## config.mk

```make
export PLATFORM = asap7
export DESIGN_NAME = a2d_pot_seq
export DESIGN_NICKNAME = d
export VERILOG_FILES = /design/src/rtl/a2d_pot_seq_pkg.sv /design/src/rtl/a2d_pot_seq_spi_mstr16.sv /design/src/rtl/a2d_pot_seq.sv
export SDC_FILE = /design/constraint.sdc
export NUM_CORES = 1
export LEC_CHECK = 0
export BUFFER_PORTS_ARGS = -buffer_cell BUFx4_ASAP7_75t_R
export CORE_ASPECT_RATIO = 2
export CORE_MARGIN = 1.5
export CORE_UTILIZATION = 55
export CORNER = TC
export DETAILED_ROUTE_END_ITERATION = 10
export PLACE_DENSITY = 0.82
export RECOVER_POWER = 100
export SLEW_MARGIN = 20
export SYNTH_ARGS = -nofsm -noshare
export SYNTH_HDL_FRONTEND = slang
export SYNTH_SLANG_ARGS = --single-unit
export TNS_END_PERCENT = 20
```

## constraint.sdc

```tcl
# times in ps, capacitances in fF
create_clock -name clk -period 400 [get_ports clk]
set_clock_uncertainty 5 [all_clocks]
set_input_delay 60 -clock clk [delete_from_list [all_inputs] [get_ports clk]]
set_output_delay 60 -clock clk [all_outputs]
set_load 1 [all_outputs]
```

## src/rtl/a2d_pot_seq_pkg.sv

```systemverilog
// a2d_pot_seq_pkg: shared state type and SPI frame layout for the slide-pot A2D sequencer
package a2d_pot_seq_pkg;
    typedef enum logic [1:0] {IDLE, SETUP, SHIFT, GAP} state_t;
    localparam int FRM_W = 16;
    localparam int RES_W = 12;
    localparam int ADDR_W = 3;
    localparam int ADDR_LSB = 11;
    function automatic logic [FRM_W-1:0] mk_frame(input logic [ADDR_W-1:0] addr);
        logic [FRM_W-1:0] f;
        f = '0;
        f[ADDR_LSB +: ADDR_W] = addr;
        return f;
    endfunction
endpackage

```

## src/rtl/a2d_pot_seq_spi_mstr16.sv

```systemverilog
// spi_mstr16: one 16-bit SPI frame (setup, 16 SCLK periods, gap) with a full-duplex shift register
module spi_mstr16
    import a2d_pot_seq_pkg::*;
#(
    parameter int SCLK_DIV = 32
) (
    input  logic             clk,
    input  logic             rst_n,
    input  logic             wrt,
    input  logic [FRM_W-1:0] cmd,
    input  logic             MISO,
    output logic             SS_n,
    output logic             SCLK,
    output logic             MOSI,
    output logic [RES_W-1:0] rd_data,
    output logic             done
);
    localparam int CW = $clog2(SCLK_DIV);
    localparam logic [CW-1:0] QTR_END = CW'(SCLK_DIV / 4 - 1);
    localparam logic [CW-1:0] HALF = CW'(SCLK_DIV / 2);
    localparam logic [CW-1:0] RISE = CW'(SCLK_DIV / 2 - 1);
    localparam logic [CW-1:0] PER_END = CW'(SCLK_DIV - 1);

    state_t state, nxt;
    logic [CW-1:0] cnt;
    logic [3:0] bitc;
    logic [FRM_W-1:0] shreg;
    logic mosi_r, qtr_end, per_end, rise, fall, load;

    assign qtr_end = cnt == QTR_END;
    assign per_end = cnt == PER_END;
    assign rise = state == SHIFT && cnt == RISE;
    // the first fall keeps the MSB, so only falls 2..16 advance MOSI
    assign fall = state == SHIFT && per_end && bitc != 4'hF;
    assign load = wrt && (state == IDLE || done);
    assign rd_data = shreg[RES_W-1:0];

    always_ff @(posedge clk)
        if (!rst_n) state <= IDLE;
        else state <= nxt;

    always_comb begin
        nxt = state;
        case (state)
            IDLE:    nxt = wrt ? SETUP : IDLE;
            SETUP:   nxt = qtr_end ? SHIFT : SETUP;
            SHIFT:   nxt = per_end && &bitc ? GAP : SHIFT;
            GAP:     nxt = qtr_end ? (wrt ? SETUP : IDLE) : GAP;
            default: nxt = IDLE;
        endcase
    end

    always_comb begin
        SS_n = state == IDLE || state == GAP;
        SCLK = !(state == SHIFT && cnt < HALF);
        MOSI = !SS_n && mosi_r;
        done = state == GAP && qtr_end;
    end

    always_ff @(posedge clk)
        if (!rst_n) begin
            cnt <= '0;
            bitc <= '0;
            shreg <= '0;
            mosi_r <= 1'b0;
        end else begin
            cnt <= (state == IDLE || state != nxt || per_end) ? '0 : cnt + 1'b1;
            if (state == SHIFT && per_end) bitc <= bitc + 4'd1;
            if (load) shreg <= cmd;
            else if (rise) shreg <= {shreg[FRM_W-2:0], MISO};
            if (load) mosi_r <= cmd[FRM_W-1];
            else if (fall) mosi_r <= shreg[FRM_W-1];
        end
endmodule

```

## src/rtl/a2d_pot_seq.sv

```systemverilog
// a2d_pot_seq: sweeps NUM_CH pot channels through a 16-bit SPI A2D, one trailing dummy frame
module a2d_pot_seq
    import a2d_pot_seq_pkg::*;
#(
    parameter int NUM_CH = 5,
    parameter int SCLK_DIV = 32
) (
    input  logic        clk,
    input  logic        rst_n,
    input  logic        strt,
    input  logic        MISO,
    output logic        SS_n,
    output logic        SCLK,
    output logic        MOSI,
    output logic [23:0] POT,
    output logic [2:0]  pot_ch,
    output logic        pot_vld,
    output logic        busy,
    output logic        done
);
    localparam logic [2:0] LAST = 3'(NUM_CH);

    logic [2:0] k, k_nxt;
    logic wrt, frm_done;
    logic [FRM_W-1:0] cmd;
    logic [RES_W-1:0] rd;

    // cmd is loaded on the same edge k advances, so address from the upcoming index
    assign k_nxt = busy ? k + 3'd1 : 3'd0;
    assign cmd = mk_frame(k_nxt < LAST ? k_nxt : 3'd0);
    assign wrt = busy ? frm_done && k < LAST : strt;

    spi_mstr16 #(.SCLK_DIV(SCLK_DIV)) u_spi (
        .clk(clk),
        .rst_n(rst_n),
        .wrt(wrt),
        .cmd(cmd),
        .MISO(MISO),
        .SS_n(SS_n),
        .SCLK(SCLK),
        .MOSI(MOSI),
        .rd_data(rd),
        .done(frm_done)
    );

    always_ff @(posedge clk)
        if (!rst_n) begin
            k <= '0;
            busy <= 1'b0;
            done <= 1'b0;
            pot_vld <= 1'b0;
            POT <= '0;
            pot_ch <= '0;
        end else begin
            busy <= busy ? !done : strt;
            pot_vld <= busy && frm_done && k != 3'd0;
            done <= busy && frm_done && k == LAST;
            if (busy && frm_done) begin
                k <= k < LAST ? k + 3'd1 : 3'd0;
                if (k != 3'd0) begin
                    POT <= {rd, RES_W'(0)};
                    pot_ch <= k - 3'd1;
                end
            end
        end
endmodule

```

## asap7_excerpts/config.mk

```make
# Some lines of asap7/config.mk
# A value set with ?= is a default, which the design's own settings replace.
export DONT_USE_CELLS          = *x1p*_ASAP7* *xp*_ASAP7*
export DONT_USE_CELLS          += SDF* ICG*
export IO_PLACER_H             ?= M4
export IO_PLACER_V             ?= M5
export PLACE_DENSITY ?= 0.60
export MIN_ROUTING_LAYER       ?= M2
export MIN_CLK_ROUTING_LAYER   ?= M4
export MAX_ROUTING_LAYER       ?= M7
```

## asap7_excerpts/tech.lef

```lef
# Some lines of asap7/lef/asap7_tech_1x_201209.lef
LAYER M1
  TYPE ROUTING ;
  DIRECTION VERTICAL ;
  PITCH 0.036 ;
  WIDTH 0.018 ;
END M1
LAYER M2
  TYPE ROUTING ;
  DIRECTION HORIZONTAL ;
  WIDTH 0.018 ;
  PITCH 0.045 0.036 ;
END M2
LAYER M3
  TYPE ROUTING ;
  DIRECTION VERTICAL ;
  PITCH 0.036 ;
  WIDTH 0.018 ;
END M3
LAYER M4
  TYPE ROUTING ;
  DIRECTION HORIZONTAL ;
  PITCH 0.048 ;
  WIDTH 0.024 ;
END M4
LAYER M5
  TYPE ROUTING ;
  DIRECTION VERTICAL ;
  PITCH 0.048 ;
  WIDTH 0.024 ;
END M5
LAYER M6
  TYPE ROUTING ;
  DIRECTION HORIZONTAL ;
  PITCH 0.064 ;
  WIDTH 0.032 ;
END M6
LAYER M7
  TYPE ROUTING ;
  DIRECTION VERTICAL ;
  PITCH 0.064 ;
  WIDTH 0.032 ;
  TYPE ROUTING ;
  DIRECTION VERTICAL ;
END M7
# Some lines of asap7/lef/asap7sc7p5t_28_R_1x_220121a.lef
SITE asap7sc7p5t
  CLASS CORE ;
  SIZE 0.054 BY 0.270 ;
END asap7sc7p5t
```

## asap7_excerpts/setRC.tcl

```tcl
# Some lines of asap7/setRC.tcl
# Resistance in kohm and capacitance in fF, per um of wire. Final timing uses extracted values instead.
set_layer_rc -layer M2 -resistance 4.62311E-02 -capacitance 1.84542E-01
set_layer_rc -layer M3 -resistance 3.63251E-02 -capacitance 1.53955E-01
set_layer_rc -layer M4 -resistance 2.03083E-02 -capacitance 1.89434E-01
set_layer_rc -layer M5 -resistance 1.93005E-02 -capacitance 1.71593E-01
set_layer_rc -layer M6 -resistance 1.18619E-02 -capacitance 1.76146E-01
set_layer_rc -layer M7 -resistance 1.25311E-02 -capacitance 1.47030E-01
set_wire_rc -signal -resistance 3.23151E-02 -capacitance 1.73323E-01
set_wire_rc -clock -resistance 5.13971E-02 -capacitance 1.44549E-01
```

## asap7_excerpts/cells.lib

```liberty
/* Excerpt of the cell library that the flow read, with its values unchanged. Cells: for some kinds
   of gate, the type with the most instances after synthesis (run 1). Some cells of the worst setup
   path after layout (run 1) are included. Some of that path's arcs have their delay table, with
   only the index points near the path's slews and loads. Where several tables fit an arc's edges,
   the slowest sets its delay; tables that set no delay on this path are left out. Units and nominal
   conditions, the same in each file, are given once. Other cells, attributes and tables are
   omitted. */
/* asap7/lib/NLDM/asap7sc7p5t_AO_RVT_TT_nldm_211120.lib.gz */
library (asap7sc7p5t_AO_RVT_TT_nldm_211120) {
  delay_model : table_lookup;
  capacitive_load_unit (1,ff);
  leakage_power_unit : "1pW";
  time_unit : "1ps";
  voltage_unit : "1V";
  nom_temperature : 25;
  nom_voltage : 0.7;
  operating_conditions (PVT_0P7V_25C) {
    process : 1;
    temperature : 25;
    voltage : 0.7;
  }
  lu_table_template (delay_template_7x7_x1) {
    variable_1 : input_net_transition;
    variable_2 : total_output_net_capacitance;
  }
  cell (AO21x1_ASAP7_75t_R) {
    area : 0.08748;
    pin (Y) {
      direction : output;
      function : "(A1 * A2) + (B)";
      timing () {
        related_pin : "B";
        timing_sense : positive_unate;
        timing_type : combinational;
        when : "(!A1 * A2)";
        cell_fall (delay_template_7x7_x1) {
          index_1 ("40, 80");
          index_2 ("0.72, 1.44");
          values ( \
            "28.9417, 32.0751", \
            "35.149, 38.4277" \
          );
        }
      }
    }
    pin (A1) {
      direction : input;
      capacitance : 0.556025;
    }
    pin (A2) {
      direction : input;
      capacitance : 0.57002;
    }
    pin (B) {
      direction : input;
      capacitance : 0.570737;
    }
  }
}
/* asap7/lib/NLDM/asap7sc7p5t_INVBUF_RVT_TT_nldm_220122.lib.gz */
library (asap7sc7p5t_INVBUF_RVT_TT_nldm_211120) {
  lu_table_template (delay_template_7x7_x1) {
    variable_1 : input_net_transition;
    variable_2 : total_output_net_capacitance;
  }
  cell (BUFx2_ASAP7_75t_R) {
    area : 0.0729;
    pin (Y) {
      direction : output;
      function : "A";
      timing () {
        related_pin : "A";
        timing_sense : positive_unate;
        timing_type : combinational;
        cell_fall (delay_template_7x7_x1) {
          index_1 ("5, 10, 20");
          index_2 ("11.52, 23.04");
          values ( \
            "36.4587, 55.2937", \
            "38.1668, 57.0363", \
            "41.7962, 60.6564" \
          );
        }
      }
    }
    pin (A) {
      direction : input;
      capacitance : 0.534279;
    }
  }
  cell (INVx1_ASAP7_75t_R) {
    area : 0.04374;
    leakage_power () {
      value : 51.1588;
    }
    pin (Y) {
      direction : output;
      function : "!A";
    }
    pin (A) {
      direction : input;
      capacitance : 0.619928;
    }
  }
}
/* asap7/lib/NLDM/asap7sc7p5t_OA_RVT_TT_nldm_211120.lib.gz */
library (asap7sc7p5t_OA_RVT_TT_nldm_211120) {
  lu_table_template (delay_template_7x7_x1) {
    variable_1 : input_net_transition;
    variable_2 : total_output_net_capacitance;
  }
  cell (OA211x2_ASAP7_75t_R) {
    area : 0.11664;
    leakage_power () {
      value : 158.446;
    }
    pin (Y) {
      direction : output;
      function : "(A1 * B * C) + (A2 * B * C)";
      timing () {
        related_pin : "B";
        timing_sense : positive_unate;
        timing_type : combinational;
        when : "(A1 * !A2 * C)";
        cell_rise (delay_template_7x7_x1) {
          index_1 ("10, 20, 40, 80");
          index_2 ("1.44, 2.88");
          values ( \
            "28.1596, 32.3016", \
            "30.5514, 34.6914", \
            "35.2752, 39.3389", \
            "41.9264, 46.1961" \
          );
        }
      }
    }
    pin (A1) {
      direction : input;
      capacitance : 0.488092;
    }
    pin (A2) {
      direction : input;
      capacitance : 0.516908;
    }
    pin (B) {
      direction : input;
      capacitance : 0.393812;
    }
    pin (C) {
      direction : input;
      capacitance : 0.404454;
    }
  }
}
/* asap7/lib/NLDM/asap7sc7p5t_SEQ_RVT_TT_nldm_220123.lib */
library (asap7sc7p5t_SEQ_RVT_TT_nldm_220123) {
  lu_table_template (delay_template_7x7) {
    variable_1 : input_net_transition;
    variable_2 : total_output_net_capacitance;
  }
  cell (DFFHQNx1_ASAP7_75t_R) {
    area : 0.2916;
    leakage_power () {
      value : 229.737;
    }
    pin (QN) {
      direction : output;
      function : "IQN";
      timing () {
        related_pin : "CLK";
        timing_sense : non_unate;
        timing_type : rising_edge;
        cell_fall (delay_template_7x7) {
          index_1 ("20, 40");
          index_2 ("2.88, 5.76, 11.52");
          values ( \
            "63.9543, 76.3841, 97.0178", \
            "69.5821, 82.014, 102.663" \
          );
        }
      }
    }
    pin (CLK) {
      direction : input;
      capacitance : 0.474736;
    }
    pin (D) {
      direction : input;
      capacitance : 0.558822;
    }
    ff (IQN,IQNN) {
      clocked_on : "CLK";
      next_state : "!D";
    }
  }
}
/* asap7/lib/NLDM/asap7sc7p5t_SIMPLE_RVT_TT_nldm_211120.lib.gz */
library (asap7sc7p5t_SIMPLE_RVT_TT_nldm_211120) {
  lu_table_template (delay_template_7x7_x1) {
    variable_1 : input_net_transition;
    variable_2 : total_output_net_capacitance;
  }
  cell (NAND2x1_ASAP7_75t_R) {
    area : 0.08748;
    pin (Y) {
      direction : output;
      function : "(!A) + (!B)";
      timing () {
        related_pin : "B";
        timing_sense : negative_unate;
        timing_type : combinational;
        cell_rise (delay_template_7x7_x1) {
          index_1 ("80, 160");
          index_2 ("0.72, 1.44");
          values ( \
            "24.1527, 30.6965", \
            "33.4962, 42.2914" \
          );
        }
      }
    }
    pin (A) {
      direction : input;
      capacitance : 0.990183;
    }
    pin (B) {
      direction : input;
      capacitance : 0.990331;
    }
  }
  cell (OR3x1_ASAP7_75t_R) {
    area : 0.08748;
    pin (Y) {
      direction : output;
      function : "(A) + (B) + (C)";
      timing () {
        related_pin : "B";
        timing_sense : positive_unate;
        timing_type : combinational;
        cell_fall (delay_template_7x7_x1) {
          index_1 ("20, 40, 80");
          index_2 ("2.88, 5.76");
          values ( \
            "40.4876, 50.7821", \
            "45.0603, 55.3883", \
            "52.2006, 62.8343" \
          );
        }
      }
    }
    pin (A) {
      direction : input;
      capacitance : 0.591509;
    }
    pin (B) {
      direction : input;
      capacitance : 0.553062;
    }
    pin (C) {
      direction : input;
      capacitance : 0.553348;
    }
  }
}
```

### The excerpt's cells in the synthesized netlist (run 1)

Instances and area:

| cell type | count | area (um2) |
|---|---|---|
| DFFHQNx1 | 49 | 14.288 |
| INVx1 | 40 | 1.750 |
| OA211x2 | 26 | 3.033 |
| NAND2x1 | 23 | 2.012 |
| BUFx2 | 20 | 1.458 |
| OR3x1 | 8 | 0.700 |
| AO21x1 | 3 | 0.262 |
| types not in the excerpt (25) | 95 | 10.235 |
| all cells | 264 | 33.738 |

### Cell delays on the worst setup path of the routed design (run 1)

With extracted wires. A load is pins plus wire; the timer also models wire resistance, so a delay can differ from the table's value at that load.

| start of the path | value |
|---|---|
| path kind | flip-flop to flip-flop |
| launch clock arrival | 57.6 ps |

Arc by arc:

| cell type | arc | edges | wire delay to the input (ps) | slew at the input (ps) | fanout | load capacitance (fF) | arc delay (ps) | arrival at the output (ps) |
|---|---|---|---|---|---|---|---|---|
| DFFHQNx1 | CLK->QN | rise->fall | 0.0 | 25.8 | 7 | 5.37 | 76.1 | 133.7 |
| OR3x1 | B->Y | fall->fall | 0.2 | 52.7 | 7 | 5.47 | 56.2 | 190.1 |
| OR3x1 | A->Y | fall->fall | 1.0 | 46.0 | 5 | 5.08 | 53.5 | 244.7 |
| AO21x1 | B->Y | fall->fall | 0.7 | 43.1 | 1 | 0.56 | 28.7 | 274.1 |
| BUFx2 | A->Y | fall->fall | 0.0 | 9.4 | 24 | 20.89 | 48.4 | 322.5 |
| NAND2x1 | B->Y | fall->rise | 9.3 | 87.3 | 1 | 0.51 | 23.0 | 354.8 |
| OA211x2 | B->Y | rise->rise | 0.0 | 24.4 | 1 | 0.62 | 29.2 | 384.1 |

| end of the path | value |
|---|---|
| arrival | 384.1 ps |
| data required time | 441.5 ps |
| slack | 57.3 ps |

==> results of run 1 <==
==> power by group through the flow <==
| stage | Sequential (mW) | Clock, mW | Combinational [mW] |
|---|---|---|---|
| final | 0.146 | 0.0763 | 0.0121 |
| after global routing | 0.146 | 0.0808 | 0.0129 |
| after detailed placement | 0.153 | 0 | 0.0120 |
| after global placement | 0.153 | 0 | 0.0120 |
| after CTS | 0.146 | 0.0772 | 0.0120 |
| after floorplan | 0.152 | 0 | 0.0130 |
==> cell type report <==
type / instances / area share (%)
Clock inverter: 1 / 0.194
Timing Repair Buffer: 28 / 7.40
Sequential cell: 49 / 38.0
Multi-Input combinational cell: 146 / 40.2
Clock buffer: 7 / 1.86
Tie cell: 12 / 1.39
Tap cell: 80 / 6.20
Inverter: 41 / 4.80
==> metal layers <==
layer | routed length [um] | part of all wire, % | GRT usage [%]
M7 | 0 | 0 | 0
M5 | 21 | 4.0 | 2.42
M6 | 0 | 0 | 0
M4 | 39 | 7.5 | 1.98
M3 | 277 | 53 | 12.0
M2 | 182 | 35 | 10.8
==> sequential cells by signal (all words and copies together), names as in the netlist <==
signal        flops
u_spi.shreg      16
u_spi.cnt         5
POT              12
busy              1
u_spi.mosi_r      1
k                 3
done              1
pot_vld           1
pot_ch            3
u_spi.state       2
u_spi.bitc        4
==> cell usage in the layout (no fill, tap or decap), types with 3 or more instances in the layout <==
cell	instances
OR4x1_ASAP7_75t_R	4
AND4x1_ASAP7_75t_R	3
AOI21x1_ASAP7_75t_R	7
DFFHQNx1_ASAP7_75t_R	49
OA21x2_ASAP7_75t_R	8
BUFx3_ASAP7_75t_R	3
OA211x2_ASAP7_75t_R	26
INVx1_ASAP7_75t_R	40
NOR2x1_ASAP7_75t_R	6
OAI21x1_ASAP7_75t_R	4
OR3x1_ASAP7_75t_R	11
AO21x1_ASAP7_75t_R	3
NAND2x1_ASAP7_75t_R	23
AND2x2_ASAP7_75t_R	9
OR2x2_ASAP7_75t_R	15
AND3x1_ASAP7_75t_R	11
TIELOx1_ASAP7_75t_R	12
AOI221x1_ASAP7_75t_R	3
BUFx4_ASAP7_75t_R	29
==> cells in the mapped netlist, drive strengths merged <==
| master | instances | area [um^2] |
|---|---|---|
| AND5 | 2 | 0.233 |
| DFFHQN | 49 | 14.3 |
| OA211 | 26 | 3.03 |
| AO221 | 1 | 0.146 |
| BUF | 27 | 2.42 |
| OR3 | 11 | 1.01 |
| OAI22 | 2 | 0.292 |
| XOR2 | 2 | 0.321 |
| OR5 | 2 | 0.248 |
| AND4 | 3 | 0.306 |
| NAND2 | 23 | 2.01 |
| AOI21 | 7 | 0.816 |
| AND2 | 9 | 0.787 |
| AND3 | 11 | 0.962 |
| TIELO | 1 | 0.0437 |
| OAI21 | 4 | 0.467 |
| XNOR2 | 2 | 0.321 |
| AOI221 | 3 | 0.612 |
| AO21 | 3 | 0.262 |
| INV | 41 | 1.81 |
| OR4 | 4 | 0.408 |
| NOR2 | 6 | 0.525 |
| OA21 | 8 | 0.816 |
| OR2 | 16 | 1.43 |
| AOI211 | 1 | 0.175 |
==> cells by family (layout without fill, tap and decap cells) <==
group / count (synthesis) / in the layout / synth area share, %
buf+inv: 68 / 77 / 12.5
other cells: 1 / 12 / 0.130
xor+xnor: 4 / 4 / 1.90
flops: 49 / 49 / 42.4
simple gates: 87 / 87 / 23.5
compound gates: 55 / 55 / 19.6
==> final timing paths <==
path / cells after the start / slack [ps] / end
max: 6 / 57 / POT[19]
min: 2 / 41 / k[1]
max reg2reg: 6 / 57 / POT[19]
min reg2reg: 1 / 54 / u_spi.bitc[3]
==> stage by stage <==
step                      utilization (%)  cells  power, mW  hold WS (ps)
after floorplan                         -    275      0.165          51.5
after global placement               62.1    356      0.165          54.3
after detailed placement             62.1    356      0.165          54.4
after CTS                            63.4    364      0.236          41.0
after global routing                 63.3    364      0.240          41.6
final                                63.3    364      0.235          41.4
==> reports/qor.csv, run 1 <==
stage;metric;value;unit
routing;first_iter_violations;34;
clocking;cts.sinks;49;
logic_synthesis;synthesis.instances;264;
global_routing;grt_pass1_vias;2040;
setup_path;crit_arrival;384;ps
logic_synthesis;ys_ff_latch;49;
final_layout;num-fill-cells;369;
timing;max_slew_margin;66.6;%
timing;timing.final.setup_violations;0;
global_routing;wire_length_of_the_first_global_routing_pass;882;um
power;ir_drop;3.83;mV
floorplan;die-height;14.1;um
clocking;clk_pin_slew;26;ps
final_layout;layout.cell_area.non_filler;37.6;um^2
flow_run;timing.max_cap.violations;0;
clocking;htree_levels;2;
routing;detail_route.wl_per_cell;1.43;um
routing;post-route-drc-count;0;
setup_path;nature_of_the_critical_path_startpoint;register;
setup_path;critPathSlowestCell;DFFHQNx1_ASAP7_75t_R;
power;p_per_area;6240;nW/um^2
final_layout;flow.area_growth_from_synthesis;11.6;%
floorplan;site_row_count;40;
timing;tns;0;ps
setup_path;worst_setup_path_startpoint;u_spi.cnt[0];
final_layout;multi_input_logic_area;15.1;um^2
setup_path;timing.critical_path.to_type;register;
global_routing;grt_start_max_net_pins;31;
setup_path;critical_path.max_stage_delay;76;ps
placement;post_dp_cell_area;36.9;um^2
power;internal-power;0.180;mW
setup_path;worst-path-buf-inv;1;
clocking;tritoncts;built;
clocking;cts-buffers-inserted;5;
setup_path;critical_path.reg2reg.startpoint;u_spi.cnt[0];
final_layout;final_nets;287;
floorplan;io_pins;37;
floorplan;chipWidth;8.54;um
power;power.share.clock;32.5;%
final_layout;final_layout_size_suffix_gt1_share;35.6;%
clocking;cts.repair_timing.setup_buffer_count;0;
logic_synthesis;synth.distinct_cells;32;
power;power.leakage;36.6;nW
timing;highest_achievable_clock_rate;2.92;GHz
timing;layout_setup_ws;57.3;ps
timing;rsz0062_at_grt;false;
power;p_switching;0.0545;mW
floorplan;floorplan.die_area;120;um^2
placement;detailed_placement_hpwl;396;um
global_routing;groute.usage.overall;5.63;%
setup_path;data_required_time_of_the_critical_path;441;ps
final_layout;seqCellArea;14.3;um^2
power;swShare;23.2;%
power;seq_power_share;62.3;%
clocking;root_buffer;BUFx4_ASAP7_75t_R;
timing;maxSlewViolCount;0;
timing;worst_tran_pin_value;107;ps
power;combPwrFrac;5.2;%
timing;fin_crit_sh;85.7;%
final_layout;num_antenna_cells;0;
clocking;worstSkewPairLatency;58;ps
clocking;max-clock-path-buffers;2;
clocking;cts_resized;0;
routing;detailed_route_wire_length;521;um
placement;preCtsSetupSlack;76.4;ps
logic_synthesis;syn-cell-area;33.7;um^2
timing;timing.final.hold_violations;0;
routing;routed_via_density;5.73;
placement;globalplace.congestion;0.530;
min_path;hold_path.class;primary input to register;
placement;numPortBuffers;24;
setup_path;cpMostUsedCell;OR3x1_ASAP7_75t_R;
routing;antenna_left;0;
setup_path;timing.critical_path.cells;OR3x1 -> OR3x1 -> AO21x1 -> BUFx2 -> NAND2x1 -> OA211x2;
timing;final_critical_period;343;ps
logic_synthesis;ys_seq_area_share;42.4;%
run_status;outcome;complete, no violations;
min_path;hp-start;rst_n;
routing;detailedRoute.firstPassIterationCount;3;
clocking;cts_hold_repair.buffers;0;
setup_path;worst_path_dominant_cell_family;simple AND/OR/NAND/NOR gates;
routing;dr_total_vias;2086;
logic_synthesis;synthesis.area_per_instance;0.128;um^2
floorplan;core_region_area;59.5;um^2
setup_path;timing.setup.critical_path_class;register to register;
logic_synthesis;synthesis.yosys.warnings;1;
floorplan;initial_utilization;56.7;%
global_routing;grt_overflow;0;
setup_path;worstPathMaxFanout;24;
Power figures use the tool's default switching activity.
==> run 2, diff against run 1 <==
- clock period: 400 -> 420 ps (I/O delays scaled with it)
==> reports/qor.csv, run 2 (same netlist as run 1, synthesis figures left out) <==
stage;metric;value;unit
clocking;cts.sinks;49;
floorplan;chipWidth;8.54;um
timing;max_slew_margin;63.2;%
timing;fin_crit_sh;85.1;%
final_layout;final_cell_count_no_fill;363;
clocking;cts_hold_repair.buffers;0;
setup_path;worstPathMaxFanout;17;
power;p_per_area;6180;nW/um^2
setup_path;worst-path-buf-inv;1;
final_layout;num_antenna_cells;0;
clocking;tritoncts;built;
placement;numPortBuffers;24;
floorplan;die-height;14.1;um
timing;layout_setup_ws;62.8;ps
final_layout;most_frequent_cells_in_the_layout;DFFHQNx1_ASAP7_75t_R (49), INVx1_ASAP7_75t_R (41), BUFx4_ASAP7_75t_R (29);
timing;rsz0062_at_grt;false;
placement;preCtsSetupSlack;96.5;ps
flow_run;timing.max_cap.violations;0;
placement;detailed_placement_hpwl;390;um
clocking;worstSkewPairLatency;58;ps
global_routing;grt_start_max_net_pins;31;
clocking;cts_resized;0;
timing;highest_achievable_clock_rate;2.80;GHz
timing;timing.final.hold_violations;0;
floorplan;floorplan.die_area;120;um^2
final_layout;largest_register_ff_count;16;
final_layout;final_layout_size_suffix_gt1_share;35.0;%
routing;dr_total_vias;2067;
setup_path;cpMostUsedCell;OR4x1_ASAP7_75t_R;
global_routing;grt_overflow;0;
setup_path;timing.critical_path.to_type;register;
final_layout;num-fill-cells;341;
timing;final_critical_period;357;ps
routing;detailedRoute.firstPassIterationCount;4;
routing;detailed_route_wire_length;509;um
run_status;outcome;complete, no violations;
global_routing;wire_length_of_the_first_global_routing_pass;856;um
power;power.leakage;36.6;nW
routing;detail_route.wl_per_cell;1.40;um
final_layout;reg.largest.list;u_spi.shreg (16), POT (12), u_spi.cnt (5);
power;p_total;0.233;mW
routing;routed_via_density;5.69;
setup_path;critical_path.max_stage_delay;79;ps
routing;routed_wl_m3;276;um
global_routing;groute.usage.overall;5.46;%
setup_path;timing.setup.critical_path_class;register to register;
timing;worst_tran_pin_value;118;ps
min_path;hold_path.class;primary input to register;
placement;placed_cells;355;
floorplan;site_row_count;40;
timing;tns;0;ps
power;ir_drop;3.71;mV
clocking;clk_pin_slew;26;ps
setup_path;critPathSlowestCell;INVx1_ASAP7_75t_R;
clocking;max-clock-path-buffers;2;
clocking;htree_levels;2;
routing;first_iter_violations;36;
placement;globalplace.congestion;0.540;
final_layout;mostFrequentLayoutCell;DFFHQNx1_ASAP7_75t_R;
final_layout;flow.area_growth_from_synthesis;11.8;%
final_layout;final_nets;286;
setup_path;timing.critical_path.cells;OR4x1 -> OR4x1 -> INVx1 -> AOI221x1 -> OA21x2;
floorplan;core_region_area;59.5;um^2
final_layout;layout.cell_area.non_filler;37.7;um^2
setup_path;worst_path_dominant_cell_family;simple AND/OR/NAND/NOR gates;
placement;post_dp_cell_area;36.8;um^2
clocking;root_buffer;BUFx4_ASAP7_75t_R;
floorplan;initial_utilization;56.7;%
setup_path;nature_of_the_critical_path_startpoint;register;
setup_path;crit_arrival;408;ps
final_layout;largest_register;u_spi.shreg;
floorplan;io_pins;37;
routing;route.layer.m2.wl;177;um
timing;timing.final.setup_violations;0;
routing;m4_wire_length;36;um
clocking;cts.repair_timing.setup_buffer_count;0;
clocking;cts-buffers-inserted;5;
timing;maxSlewViolCount;0;
global_routing;grt_pass1_vias;1993;
routing;antenna_left;0;
routing;post-route-drc-count;0;
setup_path;data_required_time_of_the_critical_path;471;ps
run 2: metal layers:
| layer | vias up | track usage (%) | share of wire [%] |
|---|---|---|---|
| M1 | 886 | - | - |
| M2 | 1079 | 10.3 | 35 |
| M6 | 0 | 0 | 0 |
| M4 | 24 | 2.05 | 7.1 |
| M7 | - | 0 | 0 |
| M3 | 78 | 11.7 | 54 |
| M5 | 0 | 2.38 | 3.7 |
run 2: final timing paths:
path            startpoint              end  slack (ps)  cells past startpoint
max           u_spi.cnt[0]  u_spi.shreg[12]          63                      5
min                  rst_n             k[2]          45                      2
max reg2reg   u_spi.cnt[0]  u_spi.shreg[12]          63                      5
min reg2reg  u_spi.bitc[3]    u_spi.bitc[3]          55                      1
run 2: where the power goes:
group / internal, mW / leakage [nW] / switching, mW
registers: 0.138 / 10.7 / 0.00143
logic: 0.00441 / 24.7 / 0.00714
clock network: 0.0402 / 1.18 / 0.0419
run 2: layout make-up:
| cell class | count | area [um^2] | area share (%) |
|---|---|---|---|
| sequential | 49 | 14.3 | 37.9 |
| multi-input combinational | 146 | 15.1 | 40.1 |
| tap | 80 | 2.33 | 6.18 |
| timing repair buffer | 27 | 2.70 | 7.15 |
| inverter | 41 | 1.79 | 4.75 |
| tie | 12 | 0.525 | 1.39 |
| clock buffer | 8 | 0.948 | 2.51 |
run 2: per-stage QoR:
stage | utilization, % | hold WS (ps)
global route | 63.4 | 44.7
floorplan | - | 51.5
detailed placement | 61.9 | 55.2
global placement | 61.9 | 53.8
CTS | 63.5 | 43.1
finish | 63.4 | 44.7
==> run 3, diff against run 2 <==
- CELL_PAD_IN_SITES_DETAIL_PLACEMENT: default -> 1
- CELL_PAD_IN_SITES_GLOBAL_PLACEMENT: default -> 2
- CORE_UTILIZATION: 55 -> 40
- PLACE_DENSITY: 0.82 -> 0.9
==> reports/qor.csv, run 3 (same netlist as run 1, synthesis figures left out) <==
stage;metric;value;unit
run_status;outcome;complete, no violations;
setup_path;timing.setup.critical_path_class;register to register;
final_layout;flow.area_growth_from_synthesis;13.6;%
global_routing;grt_overflow;0;
timing;fin_hold_ws;42.8;ps
timing;highest_achievable_clock_rate;2.72;GHz
routing;antenna_left;0;
clocking;cts_hold_repair.buffers;0;
global_routing;wire_length_of_the_first_global_routing_pass;990;um
setup_path;nature_of_the_critical_path_startpoint;register;
setup_path;worstPathMaxFanout;17;
setup_path;critPathSlowestCell;INVx1_ASAP7_75t_R;
clocking;worstSkewPairLatency;59;ps
global_routing;grt_pass1_vias;2160;
floorplan;initial_utilization;41.0;%
routing;detailedRoute.firstPassIterationCount;2;
routing;detail_route.wl_per_cell;1.55;um
final_layout;most_frequent_cells_in_the_layout;DFFHQNx1_ASAP7_75t_R (49), INVx1_ASAP7_75t_R (41), BUFx4_ASAP7_75t_R (29);
placement;globalplace.congestion;0.492;
global_routing;groute.usage.overall;5.08;%
timing;rsz0062_at_grt;false;
routing;dr_total_vias;2119;
final_layout;largest_register_ff_count;16;
routing;detailed_route_wire_length;586;um
clocking;cts.repair_timing.setup_buffer_count;0;
power;p_per_area;6450;nW/um^2
final_layout;largest_register;u_spi.shreg;
power;ir_drop;2.55;mV
timing;fin_crit_sh;87.5;%
timing;worst_tran_pin_value;123;ps
setup_path;data_required_time_of_the_critical_path;472;ps
timing;tns;0;ps
timing;maxSlewViolCount;0;
timing;max_slew_margin;61.6;%
min_path;hp-start;rst_n;
flow_run;timing.max_cap.violations;0;
clocking;cts-buffers-inserted;5;
setup_path;crit_arrival;419;ps
setup_path;cpMostUsedCell;OR4x1_ASAP7_75t_R;
floorplan;die-height;16.0;um
final_layout;final_layout_size_suffix_gt1_share;35.0;%
setup_path;worst_setup_path_startpoint;u_spi.cnt[0];
min_path;hold_path.class;primary input to register;
power;p_total;0.247;mW
setup_path;critical_path.reg2reg.startpoint;u_spi.cnt[0];
floorplan;site_row_count;47;
setup_path;timing.critical_path.cells;OR4x1 -> OR4x1 -> INVx1 -> AOI221x1 -> OA21x2;
setup_path;critical_path.max_stage_delay;82;ps
clocking;root_buffer;BUFx4_ASAP7_75t_R;
global_routing;grt_start_max_net_pins;31;
placement;numPortBuffers;24;
clocking;htree_levels;2;
floorplan;io_pins;37;
floorplan;chipWidth;9.49;um
clocking;tritoncts;built;
power;power.leakage;36.9;nW
clocking;clk_pin_slew;28;ps
clocking;cts_resized;0;
final_layout;reg.largest.list;u_spi.shreg (16), POT (12), u_spi.cnt (5);
clocking;cts.sinks;49;
floorplan;floorplan.die_area;152;um^2
floorplan;core_region_area;82.2;um^2
clocking;max-clock-path-buffers;2;
final_layout;final_nets;286;
placement;detailed_placement_hpwl;443;um
setup_path;timing.critical_path.to_type;register;
final_layout;num_antenna_cells;0;
routing;routed_via_density;5.62;
timing;timing.final.hold_violations;0;
timing;timing.final.setup_violations;0;
final_layout;mostFrequentLayoutCell;DFFHQNx1_ASAP7_75t_R;
routing;first_iter_violations;34;
setup_path;setup.reg_to_reg.worst_slack;52;ps
routing;post-route-drc-count;0;
timing;final_critical_period;368;ps
final_layout;num-fill-cells;564;
run 3: cell count changes in the layout (fill, tap and decap cells not counted), sizes merged:
cell / previous run / this run
INV: 41 / 42
BUF: 35 / 34
run 3: final cells by class:
type,instances,area [um^2],area share [%]
tie cells,12,0.525,1.37
repair buffers,27,2.70,7.04
inverters,41,1.79,4.68
flip-flops and latches,49,14.3,37.3
multi-input cells,146,15.1,39.5
well taps,94,2.74,7.15
clock buffers,7,1.06,2.78
clock inverters,1,0.0729,0.190
run 3: metrics by stage:
step / cells / util [%] / setup slack [ps] / cell area, um^2
2_1_floorplan: 275 / - / 128 / 34.2
3_3_place_gp: 369 / 45.3 / 96.3 / 37.3
3_5_place_dp: 369 / 45.3 / 86.7 / 37.3
4_1_cts: 377 / 46.7 / 85.0 / 38.4
5_1_grt: 377 / 46.6 / 39.3 / 38.3
6_report: 377 / 46.6 / 52.5 / 38.3
run 3: final timing paths:
path / end / cells after the start
max: u_spi.shreg[13] / 5
min reg2reg: u_spi.bitc[3] / 1
min: u_spi.bitc[0] / 2
max reg2reg: u_spi.shreg[13] / 5
run 3: critical path, delay by kind of cell (launching register included):
family | cells | cell delay, ps
buffers and inverters | 1 | 82
flip-flops | 1 | 76
AND/OR/NAND/NOR | 2 | 132
AO/OA/AOI/OAI | 2 | 66
run 3: routing by layer:
metal / vias to the layer above / share of wire (%) / wire (um) / track usage (%)
M1: 886 / - / - / -
M2: 1147 / 34 / 202 / 8.96
M3: 61 / 55 / 322 / 11.3
M4: 25 / 5.8 / 34 / 1.96
M5: 0 / 4.4 / 26 / 2.27
M6: 0 / 0 / 0 / 0
M7: - / 0 / 0 / 0
run 3: power breakdown:
group          total, mW  leakage, nW  switching [mW]  internal, mW
Combinational     0.0116         24.7         0.00720       0.00441
Clock             0.0961         1.53          0.0455        0.0506
Sequential         0.139         10.7         0.00141         0.138
